$ cat src/rtl/udt_pkg.sv
// Shared UDT control-packet definitions: control type codes, header/loss-word
// bit positions, header builder and the NAK generator state type.
package udt_pkg;

    localparam int CTRL_BIT  = 31;
    localparam int RANGE_BIT = 31;

    localparam logic [14:0] CTRL_HANDSHAKE = 15'h0000;
    localparam logic [14:0] CTRL_KEEPALIVE = 15'h0001;
    localparam logic [14:0] CTRL_ACK       = 15'h0002;
    localparam logic [14:0] CTRL_NAK       = 15'h0003;
    localparam logic [14:0] CTRL_SHUTDOWN  = 15'h0005;
    localparam logic [14:0] CTRL_ACK2      = 15'h0006;

    typedef enum logic [2:0] {
        IDLE  = 3'd0,
        HDR0  = 3'd1,
        HDR1  = 3'd2,
        BODY  = 3'd3,
        FLUSH = 3'd4
    } nak_state_t;

    // Header word 0: control flag, 15-bit type, 16 reserved bits.
    function automatic logic [31:0] ctrl_hdr_word0(input logic [14:0] ctrl_type);
        logic [31:0] w;
        w           = '0;
        w[CTRL_BIT] = 1'b1;
        w[30:16]    = ctrl_type;
        return w;
    endfunction

    function automatic logic [31:0] loss_word(input logic range_flag, input logic [30:0] seq);
        logic [31:0] w;
        w            = {1'b0, seq};
        w[RANGE_BIT] = range_flag;
        return w;
    endfunction

endpackage

$ cat src/rtl/udt_axis_reg.sv
// Single-slot 64-bit AXI-Stream output register shared by the UDT control
// packet generators; the producer loads a beat only while free is high.
module udt_axis_reg (
    input  logic        clk,
    input  logic        rst_n,
    input  logic        load,
    input  logic [63:0] load_data,
    input  logic [7:0]  load_keep,
    input  logic        load_last,
    output logic        free,
    output logic [63:0] tdata,
    output logic [7:0]  tkeep,
    output logic        tvalid,
    output logic        tlast,
    input  logic        tready
);

    assign free = !tvalid || tready;

    always_ff @(posedge clk or negedge rst_n) begin
        if (!rst_n) begin
            tdata  <= '0;
            tkeep  <= '0;
            tvalid <= 1'b0;
            tlast  <= 1'b0;
        end else if (load && free) begin
            tdata  <= load_data;
            tkeep  <= load_keep;
            tvalid <= 1'b1;
            tlast  <= load_last;
        end else if (tready) begin
            tvalid <= 1'b0;
        end
    end

endmodule

$ cat src/rtl/generate_nak.sv
// UDT NAK packet builder: packs loss entries behind a 16-byte control header.
// Optional statistics counters enabled by defining GENERATE_NAK_STATS_EN.
module generate_nak
    import udt_pkg::*;
#(
    parameter logic [14:0] CTRL_TYPE = CTRL_NAK,
    parameter logic [31:0] ADD_INFO  = 32'h0
`ifdef GENERATE_NAK_STATS_EN
    ,
    parameter int          STAT_W    = 32
`endif
) (
    input  logic              core_clk,
    input  logic              core_rst_n,
    input  logic [30:0]       loss_first,
    input  logic [30:0]       loss_last_seq,
    input  logic              loss_tvalid,
    output logic              loss_tready,
    input  logic              loss_tlast,
    input  logic [31:0]       timestamp,
    input  logic [31:0]       dst_sock_id,
    output logic [63:0]       NAK_tdata,
    output logic [7:0]        NAK_tkeep,
    output logic              NAK_tvalid,
    input  logic              NAK_tready,
`ifdef GENERATE_NAK_STATS_EN
    output logic [STAT_W-1:0] nak_pkt_cnt,
    output logic [STAT_W-1:0] nak_loss_cnt,
`endif
    output logic              NAK_tlast
);

    nak_state_t  state, state_n;
    logic [31:0] ts_q, sock_q;
    logic [31:0] pend, pend_n;
    logic        pend_vld, pend_vld_n;

    logic        free;
    logic        load;
    logic        load_last;
    logic [63:0] load_data;
    logic [7:0]  load_keep;

    logic        is_range;
    logic        accept;
    logic [31:0] w0, w1;

    assign is_range    = loss_first != loss_last_seq;
    assign w0          = loss_word(is_range, loss_first);
    assign w1          = loss_word(1'b0, loss_last_seq);
    assign loss_tready = (state == BODY) && free;
    assign accept      = loss_tvalid && loss_tready;

    always_comb begin
        state_n    = state;
        pend_n     = pend;
        pend_vld_n = pend_vld;
        load       = 1'b0;
        load_data  = '0;
        load_keep  = 8'hFF;
        load_last  = 1'b0;
        case (state)
            IDLE: begin
                if (loss_tvalid) state_n = HDR0;
            end
            HDR0: begin
                if (free) begin
                    load      = 1'b1;
                    load_data = {ctrl_hdr_word0(CTRL_TYPE), ADD_INFO};
                    state_n   = HDR1;
                end
            end
            HDR1: begin
                if (free) begin
                    load      = 1'b1;
                    load_data = {ts_q, sock_q};
                    state_n   = BODY;
                end
            end
            BODY: begin
                if (accept) begin
                    if (!pend_vld) begin
                        if (is_range) begin
                            load      = 1'b1;
                            load_data = {w0, w1};
                        end else begin
                            pend_n     = w0;
                            pend_vld_n = 1'b1;
                        end
                    end else begin
                        // Pending word always goes out first; a range leaves its second word behind.
                        load       = 1'b1;
                        load_data  = {pend, w0};
                        pend_n     = w1;
                        pend_vld_n = is_range;
                    end
                    if (loss_tlast) begin
                        if (pend_vld_n) begin
                            state_n = FLUSH;
                        end else begin
                            load_last = 1'b1;
                            state_n   = IDLE;
                        end
                    end
                end
            end
            FLUSH: begin
                if (free) begin
                    load       = 1'b1;
                    load_data  = {pend, 32'h0};
                    load_keep  = 8'hF0;
                    load_last  = 1'b1;
                    pend_vld_n = 1'b0;
                    state_n    = IDLE;
                end
            end
            default: state_n = IDLE;
        endcase
    end

    always_ff @(posedge core_clk or negedge core_rst_n) begin
        if (!core_rst_n) begin
            state    <= IDLE;
            pend_vld <= 1'b0;
        end else begin
            state    <= state_n;
            pend_vld <= pend_vld_n;
        end
    end

    // Header fields and the pending word are plain data; validity is tracked by state/pend_vld.
    always_ff @(posedge core_clk) begin
        if (state == IDLE && loss_tvalid) begin
            ts_q   <= timestamp;
            sock_q <= dst_sock_id;
        end
        pend <= pend_n;
    end

    udt_axis_reg u_out (
        .clk       (core_clk),
        .rst_n     (core_rst_n),
        .load      (load),
        .load_data (load_data),
        .load_keep (load_keep),
        .load_last (load_last),
        .free      (free),
        .tdata     (NAK_tdata),
        .tkeep     (NAK_tkeep),
        .tvalid    (NAK_tvalid),
        .tlast     (NAK_tlast),
        .tready    (NAK_tready)
    );

`ifdef GENERATE_NAK_STATS_EN
    logic [30:0] loss_span;

    // Span is taken modulo 2^31 so reversed ranges wrap instead of going negative.
    assign loss_span = loss_last_seq - loss_first + 31'd1;

    always_ff @(posedge core_clk or negedge core_rst_n) begin
        if (!core_rst_n) begin
            nak_pkt_cnt  <= '0;
            nak_loss_cnt <= '0;
        end else begin
            if (NAK_tvalid && NAK_tready && NAK_tlast) nak_pkt_cnt <= nak_pkt_cnt + STAT_W'(1);
            if (accept) nak_loss_cnt <= nak_loss_cnt + STAT_W'(loss_span);
        end
    end
`endif

endmodule

$ cat config.mk
export PLATFORM = asap7
export DESIGN_NAME = generate_nak
export DESIGN_NICKNAME = d
export VERILOG_FILES = /design/src/rtl/udt_pkg.sv /design/src/rtl/udt_axis_reg.sv /design/src/rtl/generate_nak.sv
export SDC_FILE = /design/constraint.sdc
export NUM_CORES = 1
export LEC_CHECK = 0
export BUFFER_PORTS_ARGS = -buffer_cell BUFx2_ASAP7_75t_R
export CAP_MARGIN = 30
export CORE_UTILIZATION = 54
export CORNER = TC
export DETAILED_ROUTE_END_ITERATION = 7
export HOLD_SLACK_MARGIN = 15.0
export MAX_ROUTING_LAYER = M5
export PLACE_DENSITY_LB_ADDON = 0.3
export SYNTH_ARGS = -nofsm -noshare
export SYNTH_HDL_FRONTEND = slang
export SYNTH_SLANG_ARGS = --single-unit
$ cat constraint.sdc
# times in ps, capacitances in fF
create_clock -name core_clk -period 400 [get_ports core_clk]
set_input_delay 0 -clock core_clk [delete_from_list [all_inputs] [get_ports core_clk]]
set_output_delay 0 -clock core_clk [all_outputs]
set_load 10 [all_outputs]
### Word-level counts from Yosys, hierarchy flattened

Index checks and enable logic that the tools add are counted.
Widths: inputs -> output; s select.

| cells by class | value |
|---|---|
| reduce and logical (&&, ||, !) cells | 13 |
| bitwise logic cells | 0 |
| $lt $le $gt $ge | 0 |
| $mul | 0 |
| divide/modulo/power cells | 0 |
| mux-type cells | 37 |
| shift operators | 0 |
| $add $sub $neg | 0 |
| equality and inequality tests | 12 |

Operator list:

| cell | number |
|---|---|
| $mux 64 | 5 |
| $pmux 64 s4 | 1 |
| $mux 63 | 1 |
| $mux 31 | 2 |
| $ne 31x31->1 | 1 |
| $mux 3 | 7 |
| $mux 1 | 15 |
| $pmux 3 s5 | 1 |
| $ne 2x2->1 const B | 7 |
| $mux 4 | 2 |
| $eq 3x2->1 const B | 2 |
| $pmux 1 s2 | 3 |
| $reduce_and 3->1 | 2 |
| $reduce_and 6->1 | 1 |
| $logic_and 1x1->1 | 4 |
| $reduce_bool 2->1 | 2 |
| $eq 3x1->1 const B | 1 |
| $eq 3x3->1 const B | 1 |
| $logic_not 3->1 | 1 |
| $reduce_or 3->1 | 1 |
| $logic_not 1->1 | 1 |
| $logic_or 1x1->1 | 1 |

| word-level totals | value |
|---|---|
| bits of input ports | 131 |
| bits in read-only memories | 0 |
| flip-flop bits (word level) | 173 |
| bits in latches | 0 |
| word-level logic and storage cells | 71 |
| memories kept | 0 |
| output and inout port bits | 75 |
| RAM bits | 0 |

### Longest topological paths before layout

Gate-level depths: netlist of run 1.

| depth | value |
|---|---|
| depth in word-level cells | 10 |
| gate-level depth with buffers | 8 |
| gate-level depth less buffers | 6 |

### Modules after synthesis

Synthesis of run 1 repeated with hierarchy kept, for this count alone.

| unflattened totals | value |
|---|---|
| cell total of the unflattened synthesis | 946 |
| area total of the unflattened synthesis | 132.168 µm² |

By module, submodules not included:

| module | instances | cells each | sequential area each (µm²) | area each (µm²) |
|---|---|---|---|---|
| generate_nak | 1 | 615 | 29.218 | 81.633 |
| udt_axis_reg | 1 | 331 | 28.052 | 50.534 |

### Worst setup path before layout of run 1

No wires, ideal clock.

| path | value |
|---|---|
| path kind | register to register |
| from | register state[1] |
| to | register pend[0] |
| required time | 378.8 ps |
| setup slack | 75.7 ps |
| clock period less this slack | 324.3 ps |
| path buffers | 2 |
| library setup time | 21.2 ps |
| cell stages (with the launch flop) | 9 |
| arrival | 303.1 ps |
| cells stage by stage | DFFASRHQNx1 -> BUFx2 -> INVx1 -> AND2x2 -> AND3x1 -> AND2x2 -> NAND2x1 -> BUFx2 -> AOI21x1 |

| on the way | value |
|---|---|
| cells in the longest elaborated chain, start to end | 4 |

Ends and longest elaborated chain:

| what | line | RTL |
|---|---|---|
| start, declared | generate_nak.sv:33 | `nak_state_t state, state_n;` |
| start signal, assigned | generate_nak.sv:126 | `state <= state_n;` |
| $eq 3x2->1 | generate_nak.sv:51 | `assign loss_tready = (state == BODY) && free;` |
| $logic_and 1x1->1 | generate_nak.sv:51 |  |
| named net loss_tready | generate_nak.sv:18 | `output logic loss_tready,` |
| $logic_and 1x1->1 | generate_nak.sv:52 | `assign accept = loss_tvalid && loss_tready;` |
| $reduce_and 3->1 (no line) | n/a |  |
| end signal, assigned | generate_nak.sv:137 | `pend <= pend_n;` |
| end, declared | generate_nak.sv:35 | `logic [31:0] pend, pend_n;` |

The timed path passes the listed nets, and every way through them passes these cells.
A chain may end at the register's enable or synchronous reset.

### Final worst setup path of run 1

| path | value |
|---|---|
| from | register state[2] |
| to | register u_out.tdata[58] |

| on the way | value |
|---|---|
| cells in the longest elaborated chain, start to end | 6 |
| elaborated cells on any way between the ends | 12 |
| those cells by class | eq/ne (4); mux (4); reduce/logical (4) |

Ends and longest elaborated chain:

| what | line | RTL |
|---|---|---|
| $eq 3x2->1 | generate_nak.sv:51, generate_nak.sv:62 |  |
| $logic_and 1x1->1 | generate_nak.sv:51 |  |
| $logic_and 1x1->1 | generate_nak.sv:52 |  |
| $mux 1 | generate_nak.sv:81 | `if (accept) begin` |
| $pmux 1 s2 | generate_nak.sv:62 | `case (state)` |
| $logic_and 1x1->1 | udt_axis_reg.sv:26 | `end else if (load && free) begin` |
| end signal, assigned | udt_axis_reg.sv:27 | `tdata <= load_data;` |
| end, declared | udt_axis_reg.sv:11 | `output logic [63:0] tdata,` |

Several ways; a longest one is shown, not always the timed one.

==> impl_results.md, run 1 <==
* Status: finished with violations
* Failing checks: hold timing
* Final hold vios at 26
* Slew @ Worst Pin at 237 ps
* Compound-gate portion of the synthesized area at 26.8%
* Vias at 12600
* IO Count at 206
* Core area at 223 um2
* Final WL at 4170 um
* Num Clock Sinks at 167
* Peak Freq at 2.51 GHz
* Simple-gate share of the synthesized area at 14.5%
* WL M3 at 2220 um
* CP Data Required Time at 468 ps
* Crit end category: flip-flop
* Main flop type after synthesis: DFFHQNx1
* Seq pwr share at 31.1%
* Count leader, synth: INVx1
* Vias in the first global route at 10100
* Syn Std Cell Area at 123 um2
* Worst Hold End: sock_q[23]
* M2 wire length at 1180 um
* Hold_buf cts at 252
* CTS tree: done
* Clock Skews at 7.19 ps
* Initial Util at 55.1%
* DR iter-0 viols at 332
* Reg2reg end: u_out.tdata[58]
* Top-area cell type share of the netlist area at 22.6%
* Die Area at 292 um2
* Worst hold slack at -11.4 ps
* DRC violations left at 0
* Setup TNS at 0 ps
* Final core utilization at 84.1%
* Post-DP HPWL at 2190 um
* GRT Resource Usage Total at 18.0%
* Setup WS pre-CTS at 39.5 ps
* Total power at 3.08 mW
* Clk buf depth at 2
* PD cells at 16400 mW/mm2
* Crit Path Class: flip-flop to flip-flop
* Max rail drop VDD at 6790 uV
* Std cell rows at 55
* Dpl cell area at 140 um2
* Die H at 17.1 um
* XOR/XNOR share of the synthesized area at 4.31%
* Reg-to-Reg Start: state[2]
* Cts bufs inserted at 17
* Min-Delay Path Class: input pin to flip-flop
* First-pass GRT wire length at 5070 um
* Min setup slack post-route at 2.34 ps
* Fin crit period at 398 ps
* Max-cap viol count at 0
* DIE WIDTH at 17.1 um
* Sw Share at 41.6%
* Hold path start: dst_sock_id[23]
* Wire length on M4 at 569 um
* Pleak at 152 nW
* Largest net degree at the start of global routing at 90
* # diodes at 0
* Final nets at 1809
* Dominant combinational cell family by area after synthesis: compound AO/OA/AOI/OAI gates
* Max Fanout on Critical Path at 31
* Skew-Pair Late Insertion Delay at 88 ps
* Seq cells post-synth at 167
* Layout Cells excl Fill at 1801
* Post-CTS setup buffers at 0
* Slew headroom at 25.9%
* Wirelength per Cell at 2.32 um
* Ys Warns at 1
* Asr flop ratio synth at 43.1%
* Share of cells above drive strength 1 at 54.6%
* H-tree Lvls at 4
* Period utilization at 99.4%
* Top cells by area, synth: DFFHQNx1 23%, DFFASRHQNx1 22%, NOR2x1 7.1%
* Startpoint Class: flip-flop
* Synth cell count leaders: 139 x INVx1, 99 x NOR2x1, 98 x AO21x1, 95 x DFFHQNx1, 72 x DFFASRHQNx1
* Placed cells at 1216
* Gate power share at 53.2%
* Seq/Total Area, Yosys at 44.8%
* Clock share of power at 15.7%
* Fin area at 187 um2
* Vias per inst at 6.99
* Gpl congestion at 0.639
* Area grow syn2layout at 52.6%
* Post-synthesis cell count at 881
* R2R Setup Slk at 2 ps
* P_sw at 1.28 mW
* Adder-Cell Fraction of Synth Area at 0%
* Min-Delay Path Depth at 5
* Avg Synthesized Cell Area at 0.139 um2
* Yosys cell types at 35
* Internal at 1.80 mW
* IO buf count at 205
* Pre-antenna DRT Iters at 4
* Clock root cell: BUFx4
* Slew Limit Fails at 0
* Overflow after GRT at 0
* Worst-path clk slew at 18 ps
* Synth area leader: DFFHQNx1
* Crit path arrival time at 465 ps
* Final Setup Violations at 0
* Worst R2R Path Depth at 7
* Final ANT Viol Nets at 0
-- power by group through the flow --
stage | clock [mW] | sequential [mW] | combinational (mW)
5_1_grt | 0.496 | 0.963 | 1.69
6_report | 0.484 | 0.957 | 1.64
2_1_floorplan | 0 | 0.936 | 1.09
4_1_cts | 0.479 | 0.948 | 1.45
3_5_place_dp | 0 | 0.963 | 1.28
3_3_place_gp | 0 | 0.962 | 1.26
-- how the worst max path moves through the flow --
stage / depth (start not counted) / to / slack, ps / startpoint
2_1_floorplan: 8 / pend[0] / 76 / state[1]
3_3_place_gp: 6 / u_out.tdata[38] / 49 / state[2]
3_5_place_dp: 6 / u_out.tdata[35] / 40 / state[2]
4_1_cts: 7 / u_out.tdata[56] / 18 / state[2]
5_1_grt: 7 / u_out.tdata[58] / -2 / state[2]
6_report: 7 / u_out.tdata[58] / 2 / state[2]
-- state kept, by name, indices dropped and copies added (netlist names) --
| signal | flops |
|---|---|
| state | 3 |
| sock_q | 32 |
| ts_q | 32 |
| pend_vld | 1 |
| u_out.tkeep | 2 |
| pend | 31 |
| u_out.tdata | 64 |
| u_out.tvalid | 1 |
| u_out.tlast | 1 |
-- metal layers --
layer / track usage, % / up-vias / share of wire, %
M7: - / - / 0
M6: - / 0 / 0
M5: 4.51 / 0 / 4.8
M4: 3.74 / 205 / 14
M3: 29.5 / 1315 / 53
M2: 29.8 / 6541 / 28
M1: - / 4527 / -
-- layout make-up --
class	instances	area, um2
inverters	139	6.08
clock buffers	20	4.68
clock inverters	12	1.84
fillers	805	35.5
flip-flops and latches	167	55.0
multi-input cells	503	56.0
repair buffers	778	57.5
tie cells	72	3.15
well taps	110	3.21
-- critical path, stage by stage (launching register included) --
cell,delay (ps)
DFFASRHQNx1,79
INVx1,34
OR5x1,67
OR2x2,50
AND2x4,54
OAI22x1,29
AO221x2,31
BUFx2,19
-- kinds of logic (layout without fill, tap and decap cells) --
family                 count (synthesis)  in the layout
buffers and inverters                210            949
other                                  1             72
AO/OA/AOI/OAI                        271            271
flip-flops                           167            167
AND/OR/NAND/NOR                      199            199
XOR/XNOR                              33             33
-- cells in the final DEF, fill, tap and decap left out, types with 2 or more instances in the layout --
cell            n
BUFx3          14
XNOR2x2        33
AND4x1          9
OR2x2           3
OA211x2         3
TIEHIx1        72
AND3x1         67
AND2x2          3
DFFASRHQNx1    72
OR4x1           2
AOI21x1        64
BUFx6f          6
AO221x1         4
DFFHQNx1       95
AND4x2          2
NAND2x1         7
OAI22x1        29
INVx3           4
CKINVDCx5p33    2
BUFx2         757
INVx6           3
BUFx10         16
AND2x4          2
INVx5           2
OA21x2          5
BUFx24          3
INVx1         139
OA222x2        31
AO21x1         98
OR3x1           3
OAI21x1         5
NOR2x1         99
AO221x2        27
Note: power is estimated with default switching activity, not from simulation.
==> run 2: changes to the inputs <==
--- a/config.mk
+++ b/config.mk
@@ -13,6 +13,7 @@
 export HOLD_SLACK_MARGIN = 15.0
 export MAX_ROUTING_LAYER = M5
 export PLACE_DENSITY_LB_ADDON = 0.3
+export SLEW_MARGIN = 25
 export SYNTH_ARGS = -nofsm -noshare
 export SYNTH_HDL_FRONTEND = slang
 export SYNTH_SLANG_ARGS = --single-unit
==> constraint.sdc (replaced) <==
# times in ps, capacitances in fF
create_clock -name core_clk -period 400 [get_ports core_clk]
set_input_delay 80 -clock core_clk [delete_from_list [all_inputs] [get_ports core_clk]]
set_output_delay 80 -clock core_clk [all_outputs]
set_load 10 [all_outputs]
==> run 2 against run 1 <==
- the flow now finishes without violations
- clock power grew 3%
- critical path depth shrank 3
- clock skew shrank 1.4 ps
- cell count shrank 27%
- routed wire length shrank 27%
- core utilization shrank 16 points
- cell area shrank 19%
- global-route usage shrank 1.4 points
==> impl_results.md, run 2 (synthesized netlist as in run 1, its figures left out) <==
* Status: finished, final reports clean (was finished with violations)
* Initial Util at 55.1% (unchanged)
* Sequential Area at 55.0 um2 (unchanged)
* Unrepaired setup endpoints after global routing: false
* First-pass GRT wire length at 4620 um (was 5070 um)
* Final Setup Violations at 0 (unchanged)
* Gpl congestion at 0.625 (was 0.639)
* Cts bufs inserted at 17 (unchanged)
* CTS tree: done (unchanged)
* Share of cells above drive strength 1 at 36.2% (was 54.6%)
* Max-cap viol count at 0 (unchanged)
* Max rail drop VDD at 5860 uV (was 6790 uV)
* WL M3 at 1500 um (was 2220 um)
* Worst R2R Path Depth at 6 (was 7)
* Crit Path Class: flip-flop to output port (was flip-flop to flip-flop)
* Slew Limit Fails at 0 (unchanged)
* Min-Delay Path Depth at 2 (was 5)
* Core area at 223 um2 (unchanged)
* Uppermost layer routed: M5 (unchanged)
* Skew-Pair Late Insertion Delay at 85 ps (was 88 ps)
* Layout Cells excl Fill at 1314 (was 1801)
* Final WL at 3060 um (was 4170 um)
* Area grow syn2layout at 24.1% (was 52.6%)
* Slew @ Worst Pin at 220 ps (was 237 ps)
* Std cell rows at 55 (unchanged)
* Clock Skews at 5.78 ps (was 7.19 ps)
* Min setup slack post-route at 25.8 ps (was 2.34 ps)
* R2R Setup Slk at 49 ps (was 2 ps)
* PD cells at 18000 mW/mm2 (was 16400 mW/mm2)
* Final nets at 1322 (was 1809)
* Clock share of power at 18.2% (was 15.7%)
* Post-CTS setup buffers at 0 (unchanged)
* H-tree Lvls at 4 (unchanged)
* Period utilization at 93.6% (was 99.4%)
* Gate power share at 47.2% (was 53.2%)
* Multi-input logic area at 56.0 um2 (unchanged)
* Biggest register: u_out.tdata (unchanged)
* Seq pwr share at 34.6% (was 31.1%)
* Largest net degree at the start of global routing at 73 (was 90)
* Post-DP HPWL at 2230 um (was 2190 um)
* Setup WS pre-CTS at 25.9 ps (was 39.5 ps)
* Pre-antenna DRT Iters at 4 (unchanged)
* CP Data Required Time at 320 ps (was 468 ps)
* Clock root cell: BUFx4 (unchanged)
* P_sw at 1.15 mW (was 1.28 mW)
* Min-Delay Path Class: input pin to flip-flop (unchanged)
* Crit path arrival time at 294 ps (was 465 ps)
* IO buf count at 205 (unchanged)
* Commonest non-fill, non-tap cell in the layout: BUFx2 (unchanged)
* Setup TNS at 0 ps (unchanged)
* DRC violations left at 0 (unchanged)
* Final core utilization at 68.4% (was 84.1%)
* # diodes at 0 (unchanged)
* GRT Resource Usage Total at 16.6% (was 18.0%)
* Worst-path clk slew at 17 ps (was 18 ps)
* DR iter-0 viols at 322 (was 332)
* Wire length on M4 at 383 um (was 569 um)
* Vias at 9594 (was 12600)
* Worst Hold End: ts_q[16] (was sock_q[23])
* Fin crit period at 374 ps (was 398 ps)
* Internal at 1.59 mW (was 1.80 mW)
* Vias in the first global route at 8888 (was 10100)
* Die Area at 292 um2 (unchanged)
* Die H at 17.1 um (unchanged)
* IO Count at 206 (unchanged)
* Fillers at 1128 (was 805)
* Num Clock Sinks at 167 (unchanged)
* Number of flip-flops in the largest register at 64 (unchanged)
* Peak Freq at 2.67 GHz (was 2.51 GHz)
* Max Fanout on Critical Path at 8 (was 31)
* Clk buf depth at 2 (unchanged)
* Slew headroom at 31.2% (was 25.9%)
* DIE WIDTH at 17.1 um (unchanged)
* Reg-to-Reg Start: state[2] (unchanged)
* Hold path start: timestamp[16] (was dst_sock_id[23])
* Regs by FF count: u_out.tdata: 64 flops, sock_q: 32 flops, ts_q: 32 flops (unchanged)
* Total power at 2.74 mW (was 3.08 mW)
* Final hold vios at 0 (was 26)
* Placed cells at 1220 (was 1216)
* Pleak at 117 nW (was 152 nW)
* Crit end category: output port (was flip-flop)
* Wirelength per Cell at 2.33 um (was 2.32 um)
* Overflow after GRT at 0 (unchanged)
* Vias per inst at 7.30 (was 6.99)
* M2 wire length at 1020 um (was 1180 um)
* Most frequent cells in the layout: 267 x BUFx2, 139 x INVx1, 99 x NOR2x1, 98 x AO21x1, 95 x DFFHQNx1 (was 757 x BUFx2, 139 x INVx1, 99 x NOR2x1, 98 x AO21x1, 95 x DFFHQNx1)
* Reg2reg end: u_out.tdata[38] (was u_out.tdata[58])
* Sw Share at 42.0% (was 41.6%)
* Final ANT Viol Nets at 0 (unchanged)
* Startpoint Class: flip-flop (unchanged)
## run 2: cell types whose count changed in the layout (fill, tap and decap cells not counted)
cell | before | now
BUFx10 | 16 | 17
BUFx2 | 757 | 267
BUFx3 | 14 | 19
BUFx4f | 0 | 2
BUFx6f | 6 | 5
BUFx8 | 1 | 0
CKINVDCx5p33 | 2 | 3
CKINVDCx8 | 0 | 1
INVx3 | 4 | 1
INVx5 | 2 | 1
INVx6 | 3 | 2
## run 2: worst max path at each step
stage / cells past startpoint / startpoint / slack (ps) / end
after detailed placement: 7 / loss_first[29] / 26 / u_out.tdata[38]
after CTS: 4 / state[1] / 25 / loss_tready
after global placement: 7 / loss_first[29] / 30 / u_out.tdata[41]
after global routing: 4 / state[1] / 16 / loss_tready
after floorplan: 7 / NAK_tready / 71 / pend[0]
final: 4 / state[1] / 26 / loss_tready
## run 2: stage by stage
| step | area [um2] | hold WS, ps |
|---|---|---|
| global placement | 141 | 55.7 |
| finish | 152 | 19.4 |
| CTS | 151 | 15.0 |
| floorplan | 126 | 53.7 |
| detailed placement | 141 | 56.3 |
| global route | 152 | 15.5 |
## run 2: what timing repair did
action	in CTS	in global routing
setup endpoints to repair	0	0
gates resized for setup	0	0
hold endpoints to repair	47	15
hold buffers	47	15
## run 2: worst max-delay path: stages, from the launching register on
cell,delay [ps]
DFFASRHQNx1,85
INVx1,30
AND2x2,25
AND3x1,28
BUFx2,40
## run 2: layer usage
layer / up-vias / global-route usage, %
M1: 3553 / -
M2: 5179 / 28.7
M3: 731 / 26.1
M4: 131 / 3.36
M5: 0 / 4.31
M6: 0 / -
M7: - / -
## run 2: power groups by stage
stage               Sequential (mW)  Combinational [mW]  Clock [mW]
finish                        0.948                1.29       0.498
global route                  0.957                1.34       0.514
CTS                           0.947                1.29       0.499
detailed placement            0.961                1.28           0
global placement              0.959                1.27           0
floorplan                     0.936                1.09           0
## run 2: layout make-up
cell class	count	share of cell area [%]
Multi-Input combinational cell	503	36.7
Sequential cell	167	36.1
Timing Repair Buffer	291	14.3
Inverter	139	3.99
Clock buffer	23	3.36
Tap cell	110	2.10
Tie cell	72	2.07
Clock inverter	9	1.34
==> run 3: changes to the inputs <==
--- a/config.mk
+++ b/config.mk
@@ -13,6 +13,7 @@
 export HOLD_SLACK_MARGIN = 15.0
 export MAX_ROUTING_LAYER = M5
 export PLACE_DENSITY_LB_ADDON = 0.3
+export REMOVE_ABC_BUFFERS = 1
 export SLEW_MARGIN = 25
 export SYNTH_ARGS = -nofsm -noshare
 export SYNTH_HDL_FRONTEND = slang
==> run 3 against run 2 <==
- non-clock buffer count increased by 2
- sequential power decreased by 0.5%
- flip-flop and latch count unchanged
- worst hold slack improved by 1.1 ps
- clock skew increased by 0.087 ps
- highest routed layer unchanged
- critical path depth unchanged
==> impl_results.md, run 3 (synthesized netlist as in run 1, its figures left out) <==
* CP Data Required Time at 320 ps (about the same)
* Post-CTS setup buffers at 0 (unchanged)
* Min-Delay Path Class: input pin to flip-flop (unchanged)
* Final WL at 2990 um (was 3060 um)
* Dpl cell area at 141 um2 (about the same)
* Slew Limit Fails at 0 (unchanged)
* DR iter-0 viols at 264 (was 322)
* Worst-path clk slew at 17 ps (about the same)
* Clk buf depth at 2 (unchanged)
* Final core utilization at 68.1% (was 68.4%)
* M2 wire length at 1040 um (was 1020 um)
* Status: finished, final reports clean (unchanged)
* Pre-antenna DRT Iters at 5 (was 4)
* Max Fanout on Critical Path at 8 (unchanged)
* Clock root cell: BUFx4 (unchanged)
* Startpoint Class: flip-flop (unchanged)
* Fin crit period at 375 ps (was 374 ps)
* Peak Freq at 2.66 GHz (was 2.67 GHz)
* Num Clock Sinks at 167 (unchanged)
* Wire length on M4 at 378 um (was 383 um)
* Regs by FF count: u_out.tdata: 64 flops, sock_q: 32 flops, ts_q: 32 flops (unchanged)
* Resized cells post-CTS at 0 (unchanged)
* Post-DP HPWL at 2050 um (was 2230 um)
* Fin area at 152 um2 (about the same)
* Share of cells above drive strength 1 at 36.3% (was 36.2%)
* Final nets at 1324 (was 1322)
* Largest net degree at the start of global routing at 72 (was 73)
* DRC violations left at 0 (unchanged)
* Slew headroom at 41.4% (was 31.2%)
* Crit end category: output port (unchanged)
* Die Area at 292 um2 (unchanged)
* Cts bufs inserted at 17 (unchanged)
* Crit Path Class: flip-flop to output port (unchanged)
* Commonest non-fill, non-tap cell in the layout: BUFx2 (unchanged)
* Max-cap viol count at 0 (unchanged)
* IO buf count at 205 (unchanged)
* Vias in the first global route at 8850 (was 8888)
* Slew @ Worst Pin at 187 ps (was 220 ps)
* Initial Util at 55.1% (unchanged)
* Area grow syn2layout at 23.6% (was 24.1%)
* Vias per inst at 7.18 (was 7.30)
* Number of flip-flops in the largest register at 64 (unchanged)
* CTS tree: done (unchanged)
* Pleak at 117 nW (about the same)
* # diodes at 0 (unchanged)
* Crit path arrival time at 295 ps (was 294 ps)
* Skew-Pair Late Insertion Delay at 86 ps (was 85 ps)
* Std cell rows at 55 (unchanged)
* Vias at 9454 (was 9594)
* GRT Resource Usage Total at 16.3% (was 16.6%)
* Wirelength per Cell at 2.27 um (was 2.33 um)
* H-tree Lvls at 4 (unchanged)
* Final ANT Viol Nets at 0 (unchanged)
* IO Count at 206 (unchanged)
* Unrepaired setup endpoints after global routing: false (unchanged)
* Biggest register: u_out.tdata (unchanged)
* Final Setup Violations at 0 (unchanged)
* Period utilization at 93.8% (was 93.6%)
* DIE WIDTH at 17.1 um (unchanged)
* Hold_buf cts at 43 (was 47)
* Overflow after GRT at 0 (unchanged)
* Final hold vios at 0 (unchanged)
* PD cells at 17900 mW/mm2 (was 18000 mW/mm2)
* Core area at 223 um2 (unchanged)
* Die H at 17.1 um (unchanged)
* Fillers at 1174 (was 1128)
* Most frequent cells in the layout: 270 x BUFx2, 139 x INVx1, 99 x NOR2x1, 98 x AO21x1, 95 x DFFHQNx1 (was 267 x BUFx2, 139 x INVx1, 99 x NOR2x1, 98 x AO21x1, 95 x DFFHQNx1)
* Gpl congestion at 0.633 (was 0.625)
* Clock Skews at 5.87 ps (was 5.78 ps)
* Max rail drop VDD at 6510 uV (was 5860 uV)
* First-pass GRT wire length at 4540 um (was 4620 um)
* WL M3 at 1410 um (was 1500 um)
## run 3: cell count changes in the layout (fill, tap and decap cells not counted), sizes merged
cell / change
BUF: +2
CKINVDC: -3
INV: +3
## run 3: power by group
group          internal [mW]  total (mW)  switching (mW)
registers              0.813       0.943           0.129
clock network          0.258       0.462           0.204
logic                  0.497        1.31           0.809
total                   1.57        2.71            1.14
## run 3: metrics by stage
| stage | setup TNS [ps] | hold slack, ps | cells | setup WS [ps] | total power, mW |
|---|---|---|---|---|---|
| 6_report | 0 | 20.5 | 1316 | 24.7 | 2.71 |
| 5_1_grt | 0 | 15.6 | 1316 | 10.1 | 2.78 |
| 4_1_cts | 0 | 15.3 | 1296 | 24.4 | 2.71 |
| 3_5_place_dp | 0 | 55.9 | 1221 | 19.1 | 2.25 |
| 3_3_place_gp | 0 | 55.7 | 1221 | 23.0 | 2.24 |
| 2_1_floorplan | -32520 | 53.9 | 881 | -227 | 1.99 |
## run 3: final timing paths
path	startpoint	slack, ps	cells after the start	to
min reg2reg	u_out.tkeep[6]	56	1	u_out.tkeep[6]
max reg2reg	state[2]	41	6	u_out.tdata[43]
max	state[1]	25	4	loss_tready
max in group asynchronous	core_rst_n	251	3	u_out.tdata[58]
min in group asynchronous	core_rst_n	30	2	u_out.tdata[40]
min	timestamp[6]	20	2	ts_q[6]
## run 3: area by class of cell
cell class | instances | area [um2] | share of cell area (%)
clock buffers | 23 | 4.71 | 3.10
clock inverters | 9 | 1.34 | 0.884
inverters | 139 | 6.08 | 4.01
multi-input cells | 503 | 56.0 | 36.9
flip-flops and latches | 167 | 55.0 | 36.2
well taps | 110 | 3.21 | 2.11
tie cells | 72 | 3.15 | 2.07
repair buffers | 293 | 22.3 | 14.7
## run 3: per-layer routing
metal | vias to the layer above | part of all wire [%] | global-route usage, %
M1 | 3557 | - | -
M2 | 5019 | 35 | 28.7
M3 | 737 | 47 | 24.8
M4 | 141 | 13 | 3.72
M5 | 0 | 5.4 | 4.20
M6 | 0 | 0 | -
M7 | - | 0 | -
## run 3: critical path, cell delays in order (launching register included)
cell and delay (ps):
DFFASRHQNx1 86, INVx1 29, AND2x2 26, AND3x1 28, BUFx2 40
